--- config.mk ---
export PLATFORM = ihp-sg13g2
export DESIGN_NAME = defuzz9_seq_flat
export DESIGN_NICKNAME = d
export VERILOG_FILES = /design/src/rtl/defuzz9_seq_if.sv /design/src/rtl/defuzz9_seq.sv /design/src/flat_wrapper.sv
export SDC_FILE = /design/constraint.sdc
export NUM_CORES = 1
export LEC_CHECK = 0
export BUFFER_PORTS_ARGS = -buffer_cell sg13g2_buf_2
export CAP_MARGIN = 10
export CORE_AREA = 22 22 407 410
export CTS_BUF_LIST = sg13g2_buf_4
export DETAILED_ROUTE_END_ITERATION = 8
export DIE_AREA = 0 0 429 432
export PLACE_DENSITY = 0.65
export SYNTH_ARGS = -nofsm -noshare
export SYNTH_HDL_FRONTEND = slang
export SYNTH_SLANG_ARGS = --single-unit
--- constraint.sdc ---
create_clock -name clk -period 8.2 [get_ports clk]
set_input_delay 0.41 -clock clk [delete_from_list [all_inputs] [get_ports clk]]
set_output_delay 0.41 -clock clk [all_outputs]
set_load 0.01 [all_outputs]
--- src/rtl/defuzz9_seq_if.sv ---
// defuzz9_seq_if: request, rule weights and crisp result bundle for defuzz9_seq
interface defuzz9_seq_if;
    logic start;
    logic [15:0] w00, w01, w02, w10, w11, w12, w20, w21, w22;
    logic busy, valid, zero_w;
    logic signed [15:0] y;
    modport master (output start, w00, w01, w02, w10, w11, w12, w20, w21, w22, input busy, valid, y, zero_w);
    modport slave (input start, w00, w01, w02, w10, w11, w12, w20, w21, w22, output busy, valid, y, zero_w);
endinterface

--- src/rtl/defuzz9_seq.sv ---
// defuzz9_seq: sequential singleton defuzzifier, y = sum(w*C)/sum(w) over a 3x3 rule grid
module defuzz9_seq #(
    parameter logic [143:0] COEF = {16'h8000, 16'hA000, 16'hC000, 16'hE000, 16'h0000,
                                    16'h2000, 16'h4000, 16'h6000, 16'h7FFF},
    parameter logic signed [15:0] DEFAULT_Y = 16'sd0
) (
    input logic clk,
    input logic rst_n,
    defuzz9_seq_if.slave bus
);
    typedef enum logic [1:0] {IDLE, ACC, DIV, DONE} state_t;
    state_t state;
    logic [15:0] ws [9];
    logic [3:0] cnt, idx;
    logic signed [36:0] num;
    logic [19:0] den;
    logic [35:0] rem, dv;
    logic [15:0] q, qn;
    logic neg, ge;
    logic signed [15:0] c_sel;
    logic signed [32:0] prod;
    always_comb begin
        idx = (cnt < 4'd9) ? cnt : 4'd0;
        c_sel = $signed(COEF[16*idx +: 16]);
        prod = $signed({1'b0, ws[idx]}) * c_sel;
        ge = rem >= dv;
        qn = {q[14:0], ge};
    end
    // ACC spends a tenth cycle (cnt == 9) deciding on den once the last rule has landed
    always_ff @(posedge clk) begin
        if (!rst_n) begin
            state <= IDLE;
            for (int k = 0; k < 9; k++) ws[k] <= '0;
            cnt <= '0;
            num <= '0;
            den <= '0;
            rem <= '0;
            dv <= '0;
            q <= '0;
            neg <= 1'b0;
            bus.busy <= 1'b0;
            bus.valid <= 1'b0;
            bus.y <= '0;
            bus.zero_w <= 1'b0;
        end else begin
            case (state)
                IDLE: if (bus.start) begin
                    ws[0] <= bus.w00;
                    ws[1] <= bus.w01;
                    ws[2] <= bus.w02;
                    ws[3] <= bus.w10;
                    ws[4] <= bus.w11;
                    ws[5] <= bus.w12;
                    ws[6] <= bus.w20;
                    ws[7] <= bus.w21;
                    ws[8] <= bus.w22;
                    num <= '0;
                    den <= '0;
                    cnt <= '0;
                    q <= '0;
                    bus.busy <= 1'b1;
                    state <= ACC;
                end
                ACC: if (cnt < 4'd9) begin
                    num <= num + 37'(prod);
                    den <= den + 20'(ws[idx]);
                    cnt <= cnt + 4'd1;
                end else if (den != '0) begin
                    neg <= num[36];
                    rem <= num[36] ? 36'(-num) : 36'(num);
                    dv <= 36'({den, 15'd0});
                    cnt <= '0;
                    state <= DIV;
                end else begin
                    bus.y <= DEFAULT_Y;
                    bus.zero_w <= 1'b1;
                    bus.valid <= 1'b1;
                    state <= DONE;
                end
                DIV: begin
                    if (ge) rem <= rem - dv;
                    dv <= dv >> 1;
                    q <= qn;
                    cnt <= cnt + 4'd1;
                    if (cnt == 4'd15) begin
                        bus.y <= neg ? 16'(-qn) : qn;
                        bus.zero_w <= 1'b0;
                        bus.valid <= 1'b1;
                        state <= DONE;
                    end
                end
                default: begin
                    bus.valid <= 1'b0;
                    bus.busy <= 1'b0;
                    state <= IDLE;
                end
            endcase
        end
    end
endmodule
--- src/flat_wrapper.sv ---
// flat-port wrapper written by rule: the top's interface ports become plain ports
module defuzz9_seq_flat 
#(
    parameter logic [143:0] COEF = {16'h8000, 16'hA000, 16'hC000, 16'hE000, 16'h0000,
                                    16'h2000, 16'h4000, 16'h6000, 16'h7FFF},
    parameter logic signed [15:0] DEFAULT_Y = 16'sd0
)
  (clk, rst_n, bus_start, bus_w00, bus_w01, bus_w02, bus_w10, bus_w11, bus_w12, bus_w20, bus_w21, bus_w22, bus_busy, bus_valid, bus_y, bus_zero_w);
  defuzz9_seq_if bus_i ();
  input logic clk;
  input logic rst_n;
  input wire logic [$bits(bus_i.start)-1:0] bus_start;
  input wire logic [$bits(bus_i.w00)-1:0] bus_w00;
  input wire logic [$bits(bus_i.w01)-1:0] bus_w01;
  input wire logic [$bits(bus_i.w02)-1:0] bus_w02;
  input wire logic [$bits(bus_i.w10)-1:0] bus_w10;
  input wire logic [$bits(bus_i.w11)-1:0] bus_w11;
  input wire logic [$bits(bus_i.w12)-1:0] bus_w12;
  input wire logic [$bits(bus_i.w20)-1:0] bus_w20;
  input wire logic [$bits(bus_i.w21)-1:0] bus_w21;
  input wire logic [$bits(bus_i.w22)-1:0] bus_w22;
  output wire logic [$bits(bus_i.busy)-1:0] bus_busy;
  output wire logic [$bits(bus_i.valid)-1:0] bus_valid;
  output wire logic [$bits(bus_i.y)-1:0] bus_y;
  output wire logic [$bits(bus_i.zero_w)-1:0] bus_zero_w;
  assign bus_i.start = bus_start;
  assign bus_i.w00 = bus_w00;
  assign bus_i.w01 = bus_w01;
  assign bus_i.w02 = bus_w02;
  assign bus_i.w10 = bus_w10;
  assign bus_i.w11 = bus_w11;
  assign bus_i.w12 = bus_w12;
  assign bus_i.w20 = bus_w20;
  assign bus_i.w21 = bus_w21;
  assign bus_i.w22 = bus_w22;
  assign bus_busy = bus_i.busy;
  assign bus_valid = bus_i.valid;
  assign bus_y = bus_i.y;
  assign bus_zero_w = bus_i.zero_w;
  defuzz9_seq #(.COEF(COEF), .DEFAULT_Y(DEFAULT_Y)) u_core (.clk(clk), .rst_n(rst_n), .bus(bus_i));
endmodule
* Word level (Yosys, flattened, before mapping)
Memories as Yosys holds them, arrays and structs flattened.
Index checks and enable logic that the tools add are counted.
** Storage, ports and cells
- Memories :: 1
- RAM bits :: 144
- Bits of input ports :: 147
- Register bits :: 170
- Logic and storage cells :: 116
** Cells by class
- Equality and inequality tests :: 11
- Order comparisons :: 2
- Multiply operators :: 1
- Reductions and logical operators :: 17
- Bitwise logic cells :: 12
- Multiplexer cells :: 53
- Shift operators :: 1
- Add/subtract/negate cells :: 6
** Memory list
- u_core.ws :: words 9, bits a word 16, read ports 1, clocked after Yosys merged registers in 0, write ports 9, line defuzz9_seq.sv:13 : logic [15:0] ws [9];
** Operator list (number)
- $mux 36 :: 6
- $mux 16 :: 13
- $pmux 36 s2 :: 2
- $shiftx 144x9->16 const A :: 1
- $mux 37 :: 2
- $pmux 37 s2 :: 1
- $mux 20 :: 2
- $pmux 20 s2 :: 1
- $add 37x33->37 :: 1
- $ge 36x36->1 :: 1
- $neg 36->36 :: 1
- $sub 36x36->36 :: 1
- $mul 17x16->33 :: 1
- $pmux 16 s2 :: 1
- $pmux 15 s2 :: 1
- $add 20x16->20 :: 1
- $reduce_bool 20->1 :: 1
- $mux 4 :: 4
- $neg 16->16 :: 1
- $mux 15 :: 1
- $reduce_and 3->1 :: 5
- $pmux 4 s3 :: 1
- $reduce_and 4->1 :: 3
- $mux 1 :: 11
- 19 further kinds :: 40

* Logic depth before layout (Yosys ltp)
- Depth in word-level cells :: 7
- Mapped depth :: 44

* Least setup slack after synthesis
Ideal clock, no wire load.
- Kind :: flip-flop to flip-flop
- Start point :: reg u_core.cnt[0]
- End point :: reg u_core.num[36]
- Arrival :: 4.707 ns
- Cell stages (with the launch flop) :: 40
- Data required time :: 8.081 ns
- Clock period less this slack :: 4.826 ns
- Path buffers :: 9
- Setup time :: 0.119 ns
- Setup slack :: 3.374 ns
- Path through :: dfrbpq_1 > buf_16 > buf_16 > mux2_1 > a22oi_1 > a21o_1 > buf_4 > a221oi_1 > buf_2 > nor2_1 > mux2_1 > o21ai_1 > or3_1 > buf_2 > mux2_1 > or2_1 > buf_2 > o21ai_1 > [4 not listed] > xor2_1 > and2_1 > buf_8 > nor3_2 > or4_1 > a21o_1 > a21oi_1 > a21oi_2 > a221oi_1 > o21ai_1 > a21oi_2 > or2_1 > buf_8 > a21oi_2 > a221oi_1 > o21ai_1 > mux2_1 > a21o_1
** On the way
- Longest elaborated chain between the ends :: 7
- Elaborated cells on any way between the ends :: 10
- Those cells by class :: add/sub: 1; mul: 1; order compare: 1; eq/ne: 1; shift: 1; mux: 3; reduce/logical: 1; memory: 1
** RTL lines
- start: declaration :: line defuzz9_seq.sv:14 : logic [3:0] cnt, idx;
- start signal: assignment :: line defuzz9_seq.sv:67 : cnt <= cnt + 4'd1;
- start signal: assignment :: line defuzz9_seq.sv:84 : cnt <= cnt + 4'd1;
- $lt 4x4->1 :: line defuzz9_seq.sv:23, defuzz9_seq.sv:64
- $mux 4 :: line defuzz9_seq.sv:23 : idx = (cnt < 4'd9) ? cnt : 4'd0;
- $shiftx 144x9->16 or $mem_v2 9x16 (tied branches)
- $mul 17x16->33 :: line defuzz9_seq.sv:25 : prod = $signed({1'b0, ws[idx]}) * c_sel;
- $add 37x33->37 :: line defuzz9_seq.sv:65 : num <= num + 37'(prod);
- $mux 37 :: line defuzz9_seq.sv:64 : ACC: if (cnt < 4'd9) begin
- $pmux 37 s2 :: line defuzz9_seq.sv:46 : case (state)
- end signal: assignment :: line defuzz9_seq.sv:65
- end: declaration :: line defuzz9_seq.sv:15 : logic signed [36:0] num;
Several ways; a longest one is shown, not always the timed one. The select of a mux whose other input is x is not followed.
A chain may end at the register's enable or synchronous reset.

* Final worst setup path
Same ends and word-level chain as after synthesis.

==> summary.md <==
| Metric | Value |
|---|---|
| Clock Latency Late Sink | `0.54 ns` |
| Post-CTS sizing | `0` |
| WL final | `152000 um` |
| Initial core utilization | `39.8%` |
| Failing checks | `max-fanout violations` |
| XOR/XNOR Fraction of Synth Area | `12.7%` |
| DP HPWL | `125000 um` |
| Highest clock rate | `0.150 GHz` |
| CP Data Required Time | `8.59 ns` |
| # H-tree levels | `4` |
| Slew Viols, Final | `0` |
| Final TNS setup | `0 ns` |
| CP Launch Type | `flop` |
| Final antenna-violating net count | `0` |
| Critical Path AT | `7.07 ns` |
| Mapped Cells | `4702` |
| Crit. End Element | `flop` |
| Die area | `185000 um^2` |
| 1st-pass router iterations | `5` |
| Hold depth | `3` |
| Clock tree from TritonCTS | `done` |
| Slowest CP cell | `nor2_1` |
| Final #Nets | `5174` |
| Worst-Margin Slew | `0.645 ns` |
| Final core utilization | `41.8%` |
| Largest net degree at the start of global routing | `17` |
| Max Cap Violations | `0` |
| Clock Tree Buf Depth | `3` |
| DR WL Metal3 | `67800 um` |
| Placed cell count | `4851` |
| Count of cell types in the netlist | `42` |
| Die width | `429 um` |
| Unrepaired setup endpoints after global routing | `false` |
| Postcts setup bufs | `0` |
| Final Hold Vio Count | `0` |
| Clock Pin Slew Worst Setup and Hold Paths | `0.05 ns` |
| Io pins | `166` |
| Via count of the first global-routing pass | `31600` |
| Syn-to-layout area delta | `5.16%` |
| Root Buffer Master | `buf_4` |
| Setup violations, final | `0` |
| Num CTS Buffers | `76` |
| ANT cells | `0` |
| CP Class | `reg -> reg` |
| Maximum VDD drop | `0.00493 V` |
| WL/cell | `30.0 um` |
| Initial antenna violation count | `1` |
| Max-slew headroom | `74.3%` |
| Vias post-DR | `33500` |
| Worst Path Max Fanout | `8` |
| Ys flop type | `dfrbpq_1` |
| Buffers on Ports | `165` |
| Clock Skew | `0.0407 ns` |
| Vias per std cell | `6.61` |
| Post-synthesis compound-gate area fraction | `21.1%` |
| PwrDens | `127 nW/um^2` |
| Fin crit share | `81.4%` |
| Final instance area | `62000 um^2` |
| Seq/Total Area, Yosys | `26.0%` |
| Final min period | `6.68 ns` |
| Mean Syn Cell Area | `12.5 um^2` |
| Die Span Y | `432 um` |
| Max stage delay on crit path | `0.59 ns` |
| First-pass GRT wire length | `223000 um` |
| Mapped Area | `59000 um^2` |
| Core ar. | `148000 um^2` |
| Mux contribution to synthesized area | `3.02%` |
| #FFs+latches synth | `313` |
| Clock sink total | `313` |
| # rows | `102` |
| Remaining DRCs | `0` |
| R2R depth | `33` |
| Worst hold path class | `in -> reg` |
| Simple-gate share of the synthesized area | `24.8%` |
| YS warnings | `8` |
| DRT iter0 DRCs | `2585` |
| All-Layer GR Usage | `10.2%` |
| Metal4 WL | `11500 um` |
| Highest metal used | `Metal5` |
| Grt ovf | `0` |
| Share of cells above drive strength 1 | `5.85%` |
| CTS Hold Buffers Added | `54` |
| Well Taps | `0` |
| Max-fanout violation count | `1` |
| Status | `complete, but fails checks` |
| DRT Metal2 WL | `70700 um` |
| Fillcell total | `9464` |
| DP Area | `59100 um^2` |
| Lkg Pwr | `5610 nW` |
| Largest family of logic cells by synthesized area | `simple AND/OR/NAND/NOR gates` |
| Final std cells w/o fill | `5059` |
| GP Congestion | `0.579` |
[synthesized netlist by cell type, types with 6 or more instances]
library cell	n	share of area, %
buf_2	130	2.0
nor2b_1	69	1.1
inv_1	241	2.2
and2_1	115	1.8
or3_1	34	0.73
o21ai_1	387	6.0
mux2_1	94	2.9
nor3_2	6	0.17
nand2_1	401	4.9
a21o_1	114	2.5
a21oi_1	297	4.6
nor3_1	116	1.8
and3_1	19	0.41
buf_1	419	5.2
a21oi_2	12	0.30
and4_1	30	0.74
a221oi_1	98	2.4
xor2_1	120	3.0
nor4_1	31	0.57
or2_1	67	1.0
nand4_1	63	1.2
buf_8	28	1.1
nand2b_1	75	1.2
buf_4	57	1.4
nand3_1	169	2.6
a22oi_1	296	5.4
and3_2	6	0.13
xnor2_1	395	9.7
nor2_1	435	5.4
nand3b_1	24	0.52
dfrbpq_1	313	26
or4_1	16	0.39
[layer usage]
metal | track usage (%) | vias to the layer above
Metal1 | - | 16500
Metal3 | 16.9 | 1524
Metal2 | 23.5 | 15300
Metal4 | 0.752 | 112
Metal5 | 0.330 | -
[final cells by class]
class	instances	area (um^2)	share of cell area, %
inverters	243	1330	2.14
clock inverters	29	181	0.293
flip-flops and latches	313	15300	24.7
tie cells	313	2270	3.66
clock buffers	81	1180	1.90
repair buffers	574	5350	8.63
multi-input cells	3506	36400	58.7
[through the flow]
step,hold WS (ns),total power [mW],setup WS [ns]
2_1_floorplan,0.273,6.28,3.37
3_3_place_gp,0.273,6.93,1.86
3_5_place_dp,0.276,6.99,1.73
4_1_cts,0.000503,7.80,1.68
5_1_grt,0.000945,8.43,1.07
6_report,0.0856,7.89,1.52
[cells in the final DEF, fill, tap and decap left out, types with 9 or more instances in the layout]
cell / netlist / final
nand4_1: 63 / 63
inv_2: 2 / 9
nor4_1: 31 / 31
buf_1: 419 / 311
a21o_1: 114 / 114
xor2_1: 120 / 120
inv_1: 241 / 261
or4_1: 16 / 16
nand2_1: 401 / 401
a21oi_2: 12 / 12
nor3_1: 116 / 116
tiehi: 1 / 313
a21oi_1: 297 / 297
xnor2_1: 395 / 395
nand3_1: 169 / 169
nor2_1: 435 / 435
a22oi_1: 296 / 296
dlygate4sd3_1: 0 / 98
a221oi_1: 98 / 98
or3_1: 34 / 34
buf_2: 130 / 165
nor2b_1: 69 / 69
dfrbpq_1: 313 / 313
or2_1: 67 / 67
o21ai_1: 387 / 387
buf_4: 57 / 81
and4_1: 30 / 30
nand2b_1: 75 / 75
and3_1: 19 / 19
and2_1: 115 / 115
mux2_1: 94 / 94
nand3b_1: 24 / 24
[kinds of logic after synthesis]
kind of cell | count (synthesis)
AND/OR/NAND/NOR | 1691
AO/OA/AOI/OAI | 1204
buffers and inverters | 882
XOR/XNOR | 515
flip-flops | 313
multiplexers | 96
other | 1
[worst paths after layout]
kind | slack, ns | end | from
max | 1.52 | u_core.num[36] | u_core.cnt[0]
min | 0.09 | u_core.ws[0][13] | bus_w00[13]
max reg2reg | 1.52 | u_core.num[36] | u_core.cnt[0]
min reg2reg | 0.29 | u_core.bus.y[6] | u_core.bus.y[6]
[registers in the layout (all words and copies together), names as in the netlist]
register	cells
u_core.bus.busy	1
u_core.bus.valid	1
u_core.bus.y	16
u_core.bus.zero_w	1
u_core.cnt	4
u_core.den	20
u_core.dv	35
u_core.neg	1
u_core.num	37
u_core.q	15
u_core.rem	36
u_core.state	2
u_core.ws	144
[worst max-delay path, delay by kind of cell (launching register included)]
family / cells / cell delay, ns
AO/OA/AOI/OAI: 11 / 1.42
multiplexers: 2 / 0.37
XOR/XNOR: 5 / 1.28
AND/OR/NAND/NOR: 11 / 2.37
flip-flops: 1 / 0.19
buffers and inverters: 4 / 0.95
[where the power goes]
group          internal [mW]  switching (mW)
Sequential              2.22          0.0905
Clock                  0.376           0.420
Combinational           1.88            2.90
Power figures use the tool's default switching activity.
